File: src/rtl/arm_id_control.sv
// ID-stage front end: IF/ID instruction latch, PC+4 adder, control decoder and hazard bubble mux.
// Optional CU_MUX_CLEAR_AM_EN: the bubble also forces addressing_mode to 00.
module arm_id_control (
    input  logic        clk,
    input  logic        reset,
    input  logic        if_id_enable,
    input  logic [31:0] instruction_in,
    input  logic [31:0] pc_current,
    input  logic        hazard_select,
    output logic [31:0] pc_plus_4,
    output logic [31:0] instruction_out,
    output logic        reg_write_enable,
    output logic        mem_enable,
    output logic        mem_rw,
    output logic        mem_to_reg_select,
    output logic        alu_source_select,
    output logic        status_bit,
    output logic [3:0]  alu_operation,
    output logic        pc_source_select,
    output logic        mem_size,
    output logic [1:0]  addressing_mode
);

    typedef struct packed {
        logic       reg_write_enable;
        logic       mem_enable;
        logic       mem_rw;
        logic       mem_to_reg_select;
        logic       alu_source_select;
        logic       status_bit;
        logic [3:0] alu_operation;
        logic       pc_source_select;
        logic       mem_size;
        logic [1:0] addressing_mode;
    } ctrl_t;

    localparam logic [3:0] ALU_ADD = 4'b0100;
    localparam logic [3:0] ALU_SUB = 4'b0010;

    logic [31:0] instr_q;
    ctrl_t       dec;
    ctrl_t       muxed;

    logic        is_nop;
    logic        is_data_proc;
    logic        is_load_store;
    logic        is_branch;

    always_ff @(posedge clk or posedge reset) begin
        if (reset) begin
            instr_q <= '0;
        end else if (if_id_enable) begin
            instr_q <= instruction_in;
        end
    end

    assign instruction_out = instr_q;
    assign pc_plus_4       = pc_current + 32'd4;

    assign is_nop        = (instr_q == 32'd0);
    assign is_data_proc  = !is_nop && (instr_q[27:26] == 2'b00);
    assign is_load_store = (instr_q[27:26] == 2'b01);
    assign is_branch     = (instr_q[27:25] == 3'b101);

    // The cond field [31:28] is deliberately ignored; condition checking happens downstream.
    always_comb begin
        dec = '0;
        if (is_data_proc) begin
            dec.alu_operation     = instr_q[24:21];
            dec.status_bit        = instr_q[20];
            dec.alu_source_select = instr_q[25];
            dec.reg_write_enable  = (instr_q[24:23] != 2'b10);
            if (instr_q[25]) begin
                dec.addressing_mode = 2'b00;
            end else if (!instr_q[4]) begin
                dec.addressing_mode = 2'b01;
            end else begin
                dec.addressing_mode = 2'b10;
            end
        end else if (is_load_store) begin
            dec.mem_enable        = 1'b1;
            dec.mem_rw            = !instr_q[20];
            dec.mem_to_reg_select = instr_q[20];
            dec.reg_write_enable  = instr_q[20];
            dec.mem_size          = instr_q[22];
            dec.alu_operation     = instr_q[23] ? ALU_ADD : ALU_SUB;
            dec.alu_source_select = !instr_q[25];
            if (!instr_q[25]) begin
                dec.addressing_mode = 2'b00;
            end else if (instr_q[11:4] == 8'd0) begin
                dec.addressing_mode = 2'b01;
            end else begin
                dec.addressing_mode = 2'b10;
            end
        end else if (is_branch) begin
            dec.pc_source_select  = 1'b1;
            dec.reg_write_enable  = instr_q[24];
            dec.alu_operation     = ALU_ADD;
            dec.alu_source_select = 1'b1;
            dec.addressing_mode   = 2'b11;
        end
    end

    always_comb begin
        muxed = dec;
        if (hazard_select) begin
            muxed = '0;
`ifdef CU_MUX_CLEAR_AM_EN
            muxed.addressing_mode = 2'b00;
`else
            muxed.addressing_mode = dec.addressing_mode;
`endif
        end
    end

    assign reg_write_enable  = muxed.reg_write_enable;
    assign mem_enable        = muxed.mem_enable;
    assign mem_rw            = muxed.mem_rw;
    assign mem_to_reg_select = muxed.mem_to_reg_select;
    assign alu_source_select = muxed.alu_source_select;
    assign status_bit        = muxed.status_bit;
    assign alu_operation     = muxed.alu_operation;
    assign pc_source_select  = muxed.pc_source_select;
    assign mem_size          = muxed.mem_size;
    assign addressing_mode   = muxed.addressing_mode;

endmodule

File: config.mk
export PLATFORM = asap7
export DESIGN_NAME = arm_id_control
export DESIGN_NICKNAME = d
export VERILOG_FILES = /design/src/rtl/arm_id_control.sv
export SDC_FILE = /design/constraint.sdc
export NUM_CORES = 1
export LEC_CHECK = 0
export ABC_AREA = 1
export BUFFER_PORTS_ARGS = -buffer_cell BUFx4_ASAP7_75t_R
export CAP_MARGIN = 20
export CORE_MARGIN = 1.5
export CORE_UTILIZATION = 40
export CORNER = TC
export DETAILED_ROUTE_END_ITERATION = 7
export PLACE_DENSITY = 0.75
export SLEW_MARGIN = 15
export SYNTH_ARGS = -nofsm -noshare
export SYNTH_HDL_FRONTEND = slang
export SYNTH_SLANG_ARGS = --single-unit
File: constraint.sdc
# times in ps, capacitances in fF
create_clock -name clk -period 260 [get_ports clk]
set_input_delay 52 -clock clk [delete_from_list [all_inputs] [get_ports clk]]
set_output_delay 52 -clock clk [all_outputs]
set_load 2 [all_outputs]
# After elaboration in Yosys (flattened, before gate mapping)
# Index checks and enable logic that the tools add are counted.
# totals
word_cells,36
output_inout_bits,78
register_bits,32
in_bits,68
# op_classes
n_reduce_logical,7
n_mux,24
addsub,1
eq_ne,3
# op_table
op,n
adder 32 x 3 -> 32 bit (second input constant),1
zero test 32 bit,1
two-way mux 2 bit,8
two-way mux 14 bit,1
two-way mux 3 bit,4
two-way mux 1 bit,9
zero test 8 bit,1
two-way mux 4 bit,2
== test 3 bit (second input constant),1
zero test 1 bit,3
== test 2 x 1 -> 1 bit (second input constant),1
zero test 2 bit,1
!= test 2 bit (second input constant),1
logical AND 1 bit,1

# Logic depth before layout (Yosys ltp)
# Gate-level depths: netlist of run 1.
# logic_depth
ltp_word,6
ltp_mapped,7
depth_no_buf,7

# Worst setup path after synthesis of run 1
# Ideal clock, no wire load.
# synth_timing
kind,register to output
start,"register instr_q[26], in the netlist instruction_out[26]"
end,output port alu_operation[1]
t_required_ps,208.0
path_stages_with_launch,8
slack_ps,-12.9
t_arrival_ps,220.9
path_buffers,0
cell_sequence,DFFASRHQNx1 -> NAND2x1 -> NOR2x1 -> NAND2x1 -> NOR2x1 -> AOI21x1 -> NAND2x1 -> OAI21x1
# synth_between
elab_chain_len,5
elab_cells_between_ends,8
classes_between,1 x eq/ne; 3 x mux; 4 x reduce/logical
# synth_lines
item,line_no,text
from (decl),40,logic [31:0] instr_q;
from (signal assigned),53,instr_q <= instruction_in;
zero test 32 bit,60,assign is_nop = (instr_q == 32'd0);
zero test 1 bit,61,assign is_data_proc = !is_nop && (instr_q[27:26] == 2'b00);
logical AND 1 bit,61,
two-way mux 4 bit *,68,if (is_data_proc) begin
two-way mux 14 bit *,106,if (hazard_select) begin
to (decl),18,"output logic [3:0] alu_operation,"
# Every way passes the cells marked *; elsewhere a longest branch is shown, timed or not.

# Final worst setup path of run 1
# layout_timing
start,"register instr_q[27], in the netlist instruction_out[27]"
end,output port addressing_mode[0]
# layout_between
elab_chain_len,5
elab_cells_between_ends,10
classes_between,2 x eq/ne; 4 x mux; 4 x reduce/logical
# layout_lines
item,line_no,text
zero test 32 bit / == test 3 bit (equally long branches),"60, 63",
zero test 1 bit / two-way mux 2 bit (equally long branches),"61, 95",
logical AND 1 bit / two-way mux 2 bit (equally long branches),"61, 80",
two-way mux 2 bit *,68,
two-way mux 14 bit *,106,
to (decl),21,output logic [1:0] addressing_mode
# Marked as above.

==> metrics.md, run 1 <==
| Metric | Value |
|---|---|
| Proportion of netlist area held by the largest area contributor | `30.2%` |
| Final instance count without filler cells | `679` |
| Depth of the worst register-to-register path | `5` |
| Max rail drop VDD | `2.77 mV` |
| Drc violations | `0` |
| Slew of the pin with the lowest slew margin | `99.8 ps` |
| M3 routing resource usage after global routing | `18.0%` |
| Clk sinks | `32` |
| Clock tree from TritonCTS | `built` |
| Core Area | `97.1 um^2` |
| Largest register FFs | `32` |
| Post-DP HPWL | `970 um` |
| Period minus WS final | `332 ps` |
| Mean instance size in the synthesized netlist | `0.120 um^2` |
| Cell taking the most area after synthesis | `DFFASRHQNx1_ASAP7_75t_R` |
| Total Die Area | `169 um^2` |
| Ys Warns | `1` |
| Global routing's busiest layer | `M2` |
| Outcome | `finished, violations left` |
| Most numerous cell in the Yosys netlist | `INVx1_ASAP7_75t_R` |
| Area overhead of the layout relative to synthesis | `79.7%` |
| Clock Root Buffer | `BUFx2_ASAP7_75t_R` |
| Element type at the critical path start | `flop` |
| Total routing usage reported by global routing | `8.99%` |
| Port buffer count | `141` |
| Maximum clock rate | `3010 MHz` |
| Register clock-pin slew on the reported worst setup and hold paths | `34 ps` |
| MaxCap Viol Count | `0` |
| Final weighted congestion in routability-driven placement | `0.545` |
| Timing endpoint of the critical path | `addressing_mode[0]` |
| Launching instance or port of the critical path | `instruction_out[27]` |
| Count of final setup violators | `37` |
| Setup_tns | `-1092 ps` |
| Area occupied by multi-input gates | `26.1 um^2` |
| Post-route ant nets | `0` |
| Total vias in the final route | `3,849` |
| Final Slew Violations | `0` |
| Global route overflow | `0` |
| Proportion of synthesized chip area in sequential cells | `30.2%` |
| Depth of the CTS H-tree | `2` |
| Reported leakage power | `63.9 nW` |
| M4 Resource Use GR | `3.79%` |
| Initial core utilization | `41.3%` |
| Number of rows created at floorplan | `36` |
| Synth cell count leaders | `INVx1_ASAP7_75t_R, NOR2x1_ASAP7_75t_R, NAND2x1_ASAP7_75t_R` |
| Synth unique cells | `25` |
| Period utilisation layout | `128%` |
| Hold slack final | `20.4 ps` |
| Pin count of the biggest net entering global routing | `33` |
| Max Buffers Root-to-Sink | `2` |
| Number of DRC markers after the initial detailed-route iteration | `56` |
| GR Util M2 | `19.2%` |
| Top fanout value on the critical path | `3` |
| Required time reported for the critical path endpoint | `208 ps` |
| Die Span Y | `13.0 um` |
| Synth Instances | `335` |
| First-pass GRT wire length | `1950 um` |
| Number of buffers created by CTS | `5` |
| Fraction of layout cells with a size suffix above 1 | `53.5%` |
| Final Worst Setup Slack | `-72.4 ps` |
| Ranking of synthesized cells by area | `DFFASRHQNx1_ASAP7_75t_R, NOR2x1_ASAP7_75t_R, NAND2x1_ASAP7_75t_R` |
| Class of the most critical hold timing path | `in2reg` |
| Final count of hold timing violations | `0` |
| Clock latency of the later-clocked register in the worst-skew pair | `52 ps` |
| Routed wire length | `1260 um` |
| Post-synth design cell area | `40.1 um^2` |
| Register Area | `12.1 um^2` |
| # placed instances | `652` |
| Slack of the worst reg-to-reg path | `87 ps` |
| Async SR Flop Fraction | `100%` |
| Final-stage net count | `674` |
| Fin Clk Skew | `0 ps` |
| Slew HR | `68.8%` |
| Origin of the critical flop-to-flop path | `instruction_out[25]` |
| Via count of the first global-routing pass | `3,820` |
| Vias per std cell | `5.67` |
| Violated checks | `negative setup slack` |
| Yosys reg bits | `32` |
| Fill cell count | `448` |
| Destination of the worst register-to-register timing path | `instruction_out[25]` |
| Initial DRT Pass Iterations | `2` |
| DR WL/cell | `1.86 um` |
| Top_reg_cell synth | `DFFASRHQNx1_ASAP7_75t_R` |
| Diode insertion count for antenna repair | `0` |
| Worst Setup Path Type | `reg2out` |
| RSZ-0062 raised after global routing | `true` |
| Ports placed on the boundary | `146` |
| DIE WIDTH | `13.0 um` |
| Pwr Density | `6720 mW/mm^2` |
| Critical Path AT | `280 ps` |
| Worst setup EP type | `output pin` |
[stage by stage]
stage	utilization, %	power [mW]	cell area, um^2	setup slack [ps]
floorplan	-	0.243	41.5	-3.95
global placement	66.6	0.366	64.7	-40.4
detailed placement	66.6	0.367	64.7	-41.4
CTS	73.6	0.483	71.5	-74.9
global route	74.2	0.501	72.1	-86.1
finish	74.2	0.484	72.1	-72.4
[cells in the final DEF, fill, tap and decap left out, types with 3 or more instances in the layout]
cell and n:
INVx1_ASAP7_75t_R 57, OR3x1_ASAP7_75t_R 3, NOR2x1_ASAP7_75t_R 50, BUFx2_ASAP7_75t_R 6
XNOR2x2_ASAP7_75t_R 5, AO21x1_ASAP7_75t_R 39, BUFx4_ASAP7_75t_R 84, TIEHIx1_ASAP7_75t_R 32
BUFx3_ASAP7_75t_R 84, BUFx6f_ASAP7_75t_R 46, NAND3x2_ASAP7_75t_R 4, AND2x2_ASAP7_75t_R 7
OAI21x1_ASAP7_75t_R 12, BUFx4f_ASAP7_75t_R 24, NAND2x1_ASAP7_75t_R 32, BUFx12f_ASAP7_75t_R 5
INVx3_ASAP7_75t_R 3, DFFASRHQNx1_ASAP7_75t_R 32, AND3x4_ASAP7_75t_R 3, NAND2x2_ASAP7_75t_R 16
XOR2x2_ASAP7_75t_R 14, NAND3x1_ASAP7_75t_R 9, NOR2x2_ASAP7_75t_R 13, AND3x1_ASAP7_75t_R 10
[routing by layer]
metal,up-vias,routed length (um)
M1,1527,-
M2,1991,448
M3,248,582
M4,81,150
M5,2,81
M6,0,0
M7,-,0
[cells by family after synthesis]
| group | Yosys count | share of synthesized area [%] |
|---|---|---|
| AND/OR/NAND/NOR | 156 | 40.5 |
| buffers and inverters | 73 | 8.72 |
| AO/OA/AOI/OAI | 54 | 12.8 |
| flip-flops | 32 | 30.2 |
| XOR/XNOR | 19 | 7.60 |
| other | 1 | 0.109 |
[worst min path at each step]
stage | start | end | slack [ps] | cells past startpoint
3_5_place_dp | instruction_in[9] | instruction_out[9] | 84 | 2
3_3_place_gp | instruction_in[6] | instruction_out[6] | 83 | 2
6_report | instruction_in[26] | instruction_out[26] | 20 | 2
4_1_cts | instruction_in[26] | instruction_out[26] | 20 | 2
5_1_grt | instruction_in[6] | instruction_out[6] | 17 | 2
2_1_floorplan | instruction_in[0] | instruction_out[0] | 59 | 1
[worst max-delay path: stages (launching register included)]
cell,delay (ps)
DFFASRHQNx1_ASAP7_75t_R,69
NAND2x1_ASAP7_75t_R,25
NOR2x1_ASAP7_75t_R,15
NAND2x1_ASAP7_75t_R,13
NOR2x1_ASAP7_75t_R,14
AOI21x1_ASAP7_75t_R,24
BUFx3_ASAP7_75t_R,25
AO21x1_ASAP7_75t_R,21
BUFx4f_ASAP7_75t_R,20
[report_power, final]
| part | internal, mW | switching [mW] | leakage (nW) | total, mW |
|---|---|---|---|---|
| Clock | 0.0380 | 0.0505 | 0.750 | 0.0885 |
| Combinational | 0.146 | 0.112 | 57.6 | 0.258 |
| Sequential | 0.128 | 0.00966 | 5.56 | 0.138 |
| Total | 0.312 | 0.172 | 63.9 | 0.484 |
[cell type report]
class | instances | area share (%)
Clock buffer | 7 | 0.850
Clock inverter | 1 | 0.121
Inverter | 63 | 4.05
Multi-Input combinational cell | 229 | 36.2
Sequential cell | 32 | 16.8
Tap cell | 72 | 2.91
Tie cell | 32 | 1.94
Timing Repair Buffer | 243 | 37.1
[what timing repair did]
item | CTS | global route
resized for setup | 134 | 12
hold buffers | 0 | 0
pin swaps | 75 | 40
setup endpoints to repair | 43 | 43
setup buffers | 17 | 6
Note: power is estimated with default switching activity, not from simulation.
==> run 2, diff against run 1 <==
- CORE_ASPECT_RATIO: unset -> 1.75
==> run 2 against run 1 <==
  * The flow still finishes with violations (negative setup slack)
  * Worst hold slack gained 3.1 ps
  * Via count decreased by 3.4%
  * Cell count increased by 3.8%
  * Combinational power about the same
  * Register-to-register slack lost 3 ps
  * Utilization rose by 0.66 points
  * Sequential cell count stayed put
  * Power rose by 2.8%
  * First-iteration DRC count shrank 27%
  * Critical endpoint is now addressing_mode[1]
  * Largest cell class unchanged
  * Largest power group unchanged
==> metrics.md, run 2 (same netlist as run 1, synthesis figures left out) <==
| Metric | Value |
|---|---|
| Post-place instance area | `65.6 um^2` |
| Number of buffers created by CTS | `5` |
| Origin of the critical flop-to-flop path | `instruction_out[26]` |
| Max Buffers Root-to-Sink | `2` |
| Final count of hold timing violations | `0` |
| Via count of the first global-routing pass | `3,860` |
| Register clock-pin slew on the reported worst setup and hold paths | `20 ps` |
| Period utilisation layout | `127%` |
| Port buffer count | `141` |
| DR WL/cell | `1.74 um` |
| Final-stage net count | `676` |
| Total Die Area | `172 um^2` |
| Required time reported for the critical path endpoint | `208 ps` |
| Final Slew Violations | `0` |
| Most common library cell in the layout ignoring fill and taps | `BUFx4_ASAP7_75t_R` |
| Slew HR | `71.5%` |
| Worst Setup Path Type | `reg2out` |
| Vias per std cell | `5.28` |
| Largest register FFs | `32` |
| Count of final setup violators | `38` |
| Final cell utilization of the core | `74.9%` |
| Diode insertion count for antenna repair | `0` |
| Depth of the worst register-to-register path | `5` |
| Drc violations | `0` |
| Commonest non-fill, non-tap cells in the layout | `BUFx4_ASAP7_75t_R, BUFx3_ASAP7_75t_R, INVx1_ASAP7_75t_R, NOR2x1_ASAP7_75t_R, BUFx6f_ASAP7_75t_R` |
| Hold Crit Endpoint | `instruction_out[5]` |
| Global route overflow | `0` |
| First-pass GRT wire length | `1910 um` |
| Final weighted congestion in routability-driven placement | `0.583` |
| Slowest stage delay, CP | `65 ps` |
| Period minus WS final | `331 ps` |
| Total vias in the final route | `3,720` |
| Initial DRT Pass Iterations | `2` |
| Hold bufs inserted after CTS | `0` |
| Fraction of layout cells with a size suffix above 1 | `54.0%` |
| Ports placed on the boundary | `146` |
| Pwr Density | `6830 mW/mm^2` |
| Core Area | `97.3 um^2` |
| Hold Path Stages | `2` |
| Hold path startpoint | `instruction_in[5]` |
| Number of DRC markers after the initial detailed-route iteration | `41` |
| Crit path max-delay cell type | `DFFASRHQNx1_ASAP7_75t_R` |
| RSZ-0062 raised after global routing | `true` |
| Clock Root Buffer | `BUFx4_ASAP7_75t_R` |
| Setup_tns | `-1100 ps` |
| Slack of the worst reg-to-reg path | `83 ps` |
| Clock tree from TritonCTS | `built` |
| Initial core utilization | `41.2%` |
| Launching instance or port of the critical path | `instruction_out[6]` |
| Pin count of the biggest net entering global routing | `34` |
| Cell-by-cell trace of the critical path | `NAND2x1 > NOR2x1 > NAND2x1 > NOR2x1 > AOI21x1 > BUFx3 > AO21x1 > BUFx4f` |
| Slew of the pin with the lowest slew margin | `91.1 ps` |
| Top fanout value on the critical path | `3` |
| Routed wire length | `1230 um` |
| Worst setup EP type | `output pin` |
| Number of rows created at floorplan | `48` |
| Clock latency of the later-clocked register in the worst-skew pair | `54 ps` |
| Outcome | `finished, violations left` |
| DIE WIDTH | `10.6 um` |
| Area overhead of the layout relative to synthesis | `81.6%` |
| Max rail drop VDD | `2.05 mV` |
| Critical Path AT | `279 ps` |
| Hold slack final | `23.4 ps` |
| Final instance area | `72.8 um^2` |
| Die Span Y | `16.2 um` |
| Maximum clock rate | `3020 MHz` |
| Final Worst Setup Slack | `-70.8 ps` |
| Clk sinks | `32` |
| Element type at the critical path start | `flop` |
| Post-DP HPWL | `1010 um` |
| Cell family with most CP delay | `simple AND/OR/NAND/NOR gates` |
| Post-route ant nets | `0` |
| Destination of the worst register-to-register timing path | `instruction_out[26]` |
| Violated checks | `negative setup slack` |
| Depth of the CTS H-tree | `2` |
| Total routing usage reported by global routing | `8.75%` |
| MaxCap Viol Count | `0` |
| Reported leakage power | `63.4 nW` |
| Fin Clk Skew | `0 ps` |
| Class of the most critical hold timing path | `in2reg` |
| Worst path buffer plus inverter count | `2` |
## run 2: cell types whose count changed in the layout (fill, tap and decap cells not counted)
cell	delta
NOR3x1_ASAP7_75t_R	-1
NOR3x2_ASAP7_75t_R	+1
INVx2_ASAP7_75t_R	+2
INVx3_ASAP7_75t_R	-3
NAND2x2_ASAP7_75t_R	+1
BUFx4_ASAP7_75t_R	+5
BUFx4f_ASAP7_75t_R	+4
NAND2x1_ASAP7_75t_R	-1
BUFx12f_ASAP7_75t_R	-3
BUFx3_ASAP7_75t_R	+1
BUFx2_ASAP7_75t_R	-4
## run 2: stage by stage
step | total power [mW] | instances | setup slack (ps)
after floorplan | 0.243 | 366 | -3.95
after global routing | 0.516 | 705 | -80.3
after global placement | 0.367 | 677 | -42.7
final | 0.498 | 705 | -70.8
after detailed placement | 0.369 | 677 | -43.2
after CTS | 0.493 | 697 | -73.8
## run 2: where the power goes
part	internal, mW	switching (mW)
combinational	0.147	0.112
sequential	0.129	0.00971
clock	0.0549	0.0459
## run 2: worst max path at each step
stage | end | slack, ps | cells after the start
floorplan | alu_operation[1] | -4 | 7
global placement | pc_plus_4[23] | -43 | 7
detailed placement | pc_plus_4[23] | -43 | 7
CTS | addressing_mode[1] | -74 | 8
global route | addressing_mode[1] | -80 | 8
finish | addressing_mode[1] | -71 | 8
## run 2: repair_timing
action,in CTS,in global routing
endpoints found under the setup margin,41,43
setup buffers,12,8
pin swaps,74,46
gates resized for setup,131,7
gates cloned,0,0
## run 2: layer usage
metal  wire length, um  part of all wire [%]  track usage, %  up-vias
M6                   0                     0               0        0
M3                 647                    53            20.0      216
M7                   0                     0               0        -
M5                  93                   7.6            3.96        2
M1                   -                     -               -     1530
M2                 375                    31            15.1     1894
M4                 109                   8.9            3.10       78
## run 2: final cells by class
type                       instances  area (um^2)
tie                               32         1.40
multi-input combinational        229         26.3
fill                             493         24.4
timing repair buffer             245         26.5
clock buffer                       8        0.831
sequential                        32         12.1
tap                               96         2.80
inverter                          63         2.90
==> run 3, diff against run 2 <==
- CELL_PAD_IN_SITES_DETAIL_PLACEMENT: unset -> 1
- CELL_PAD_IN_SITES_GLOBAL_PLACEMENT: unset -> 1
- CORE_UTILIZATION: 40 -> 32
- PLACE_DENSITY: 0.75 -> 0.8
==> run 3 against run 2 <==
  * The flow still finishes with violations (negative setup slack)
  * Global-route usage decreased by 0.46 points
  * Utilization decreased by 16 points
  * Critical endpoint is now addressing_mode[0]
  * Worst hold slack got worse by 0.54 ps
  * Sequential power about the same
  * Routed wire length increased by 14%
==> metrics.md, run 3 (same netlist as run 1, synthesis figures left out) <==
| Metric | Value |
|---|---|
| Outcome | `finished, violations left` |
| Violated checks | `negative setup slack` |
| Routed wire length | `1400 um` |
| Element type at the critical path start | `flop` |
| Count of final setup violators | `38` |
| First-pass GRT wire length | `2170 um` |
| Number of rows created at floorplan | `54` |
| Number of buffers created by CTS | `5` |
| Die Span Y | `17.8 um` |
| Final Worst Setup Slack | `-79.2 ps` |
| DR WL/cell | `1.98 um` |
| Depth of the CTS H-tree | `2` |
| Fraction of layout cells with a size suffix above 1 | `53.2%` |
| Worst Setup Path Type | `reg2out` |
| Pin count of the biggest net entering global routing | `35` |
| Slew HR | `68.9%` |
| Routed M4 length | `127 um` |
| Slew of the pin with the lowest slew margin | `99.4 ps` |
| Critical Path AT | `287 ps` |
| Final Slew Violations | `0` |
| Global route overflow | `0` |
| Commonest non-fill, non-tap cells in the layout | `BUFx4_ASAP7_75t_R, BUFx3_ASAP7_75t_R, INVx1_ASAP7_75t_R, NOR2x1_ASAP7_75t_R, BUFx6f_ASAP7_75t_R` |
| Total Die Area | `204 um^2` |
| RSZ-0062 raised after global routing | `true` |
| MaxCap Viol Count | `0` |
| Final count of hold timing violations | `0` |
| Via count of the first global-routing pass | `4,067` |
| Most common library cell in the layout ignoring fill and taps | `BUFx4_ASAP7_75t_R` |
| Final instance count without filler cells | `710` |
| Drc violations | `0` |
| Post-route ant nets | `0` |
| Number of DRC markers after the initial detailed-route iteration | `24` |
| Clk sinks | `32` |
| Total length of routed M3 wires | `774 um` |
| Setup_tns | `-1185 ps` |
| Ports placed on the boundary | `146` |
| Wire length on M2 | `406 um` |
| Pwr Density | `6860 mW/mm^2` |
| Period utilisation layout | `130%` |
| Clock tree from TritonCTS | `built` |
| Final-stage net count | `669` |
| Reported leakage power | `62.7 nW` |
| Area occupied by multi-input gates | `26.0 um^2` |
| Register Area | `12.1 um^2` |
| Period minus WS final | `339 ps` |
| # placed instances | `684` |
| Worst setup EP type | `output pin` |
| DIE WIDTH | `11.5 um` |
| Clock latency of the later-clocked register in the worst-skew pair | `53 ps` |
| Max Buffers Root-to-Sink | `2` |
| Required time reported for the critical path endpoint | `208 ps` |
| Port buffer count | `141` |
| Post-place instance area | `65.4 um^2` |
| Top fanout value on the critical path | `3` |
| Clock Root Buffer | `BUFx4_ASAP7_75t_R` |
| Final weighted congestion in routability-driven placement | `0.552` |
| Final instance area | `72.4 um^2` |
| Core Area | `123 um^2` |
| Fin Clk Skew | `0 ps` |
| Post-DP HPWL | `1110 um` |
| Class of the most critical hold timing path | `in2reg` |
| Total vias in the final route | `3,742` |
| Diode insertion count for antenna repair | `0` |
| Fill cell count | `919` |
| Total routing usage reported by global routing | `8.28%` |
| Vias per std cell | `5.27` |
| Initial DRT Pass Iterations | `4` |
| Max rail drop VDD | `1.92 mV` |
| Register clock-pin slew on the reported worst setup and hold paths | `20 ps` |
| Initial core utilization | `32.7%` |
| Largest register FFs | `32` |
| Area overhead of the layout relative to synthesis | `80.5%` |
| Maximum clock rate | `2950 MHz` |
[run 3: cell type report]
class                      count  area share (%)
clock buffer                   8            1.15
inverter                      63            4.03
sequential                    32            16.8
tap                          108            4.35
tie                           32            1.93
multi-input combinational    229            36.0
timing repair buffer         238            35.8
[run 3: worst paths after layout]
| path | cells past startpoint | endpoint | start | slack (ps) |
|---|---|---|---|---|
| max | 8 | addressing_mode[0] | instruction_out[27] | -79 |
| min | 2 | instruction_out[4] | instruction_in[4] | 23 |
| max reg2reg | 6 | instruction_out[26] | instruction_out[26] | 70 |
| min reg2reg | 3 | instruction_out[17] | instruction_out[17] | 88 |
| max in group asynchronous | 3 | instruction_out[11] | reset | 192 |
| min in group asynchronous | 3 | instruction_out[28] | reset | 40 |
[run 3: metal layers]
layer	vias to the layer above	global-route usage (%)	share of wire, %
M7	-	0	0
M6	0	0	0
M5	0	3.74	6.6
M4	82	3.64	9.1
M3	205	19.6	55
M2	1937	12.9	29
M1	1518	-	-
[run 3: critical path, cell delays in order (launching register included)]
cell	delay, ps
DFFASRHQNx1_ASAP7_75t_R	70
NAND2x1_ASAP7_75t_R	25
NOR2x1_ASAP7_75t_R	17
NAND2x1_ASAP7_75t_R	14
NOR2x1_ASAP7_75t_R	15
AOI21x1_ASAP7_75t_R	25
BUFx3_ASAP7_75t_R	26
AO21x1_ASAP7_75t_R	20
BUFx4f_ASAP7_75t_R	20
[run 3: power breakdown]
part	internal, mW	switching [mW]	leakage (nW)
Combinational	0.144	0.113	56.2
Sequential	0.129	0.00975	5.56
Clock	0.0549	0.0456	0.972
[run 3: what timing repair did]
action / CTS / global route
gates resized for setup: 130 / 13
endpoints found under the setup margin: 40 / 41
pin swaps: 71 / 31
hold endpoints to repair: 0 / 0
hold buffers: 0 / 0
gates cloned: 0 / 0
setup buffers: 14 / 4
[run 3: stage by stage]
stage,utilization [%],setup WS (ps),hold WS (ps),power (mW)
floorplan,-,-3.95,59.1,0.243
global placement,53.2,-46.8,83.3,0.365
detailed placement,53.2,-47.3,83.6,0.369
CTS,58.3,-77.1,21.6,0.493
global route,58.9,-91.9,20.7,0.515
finish,58.9,-79.2,22.9,0.496
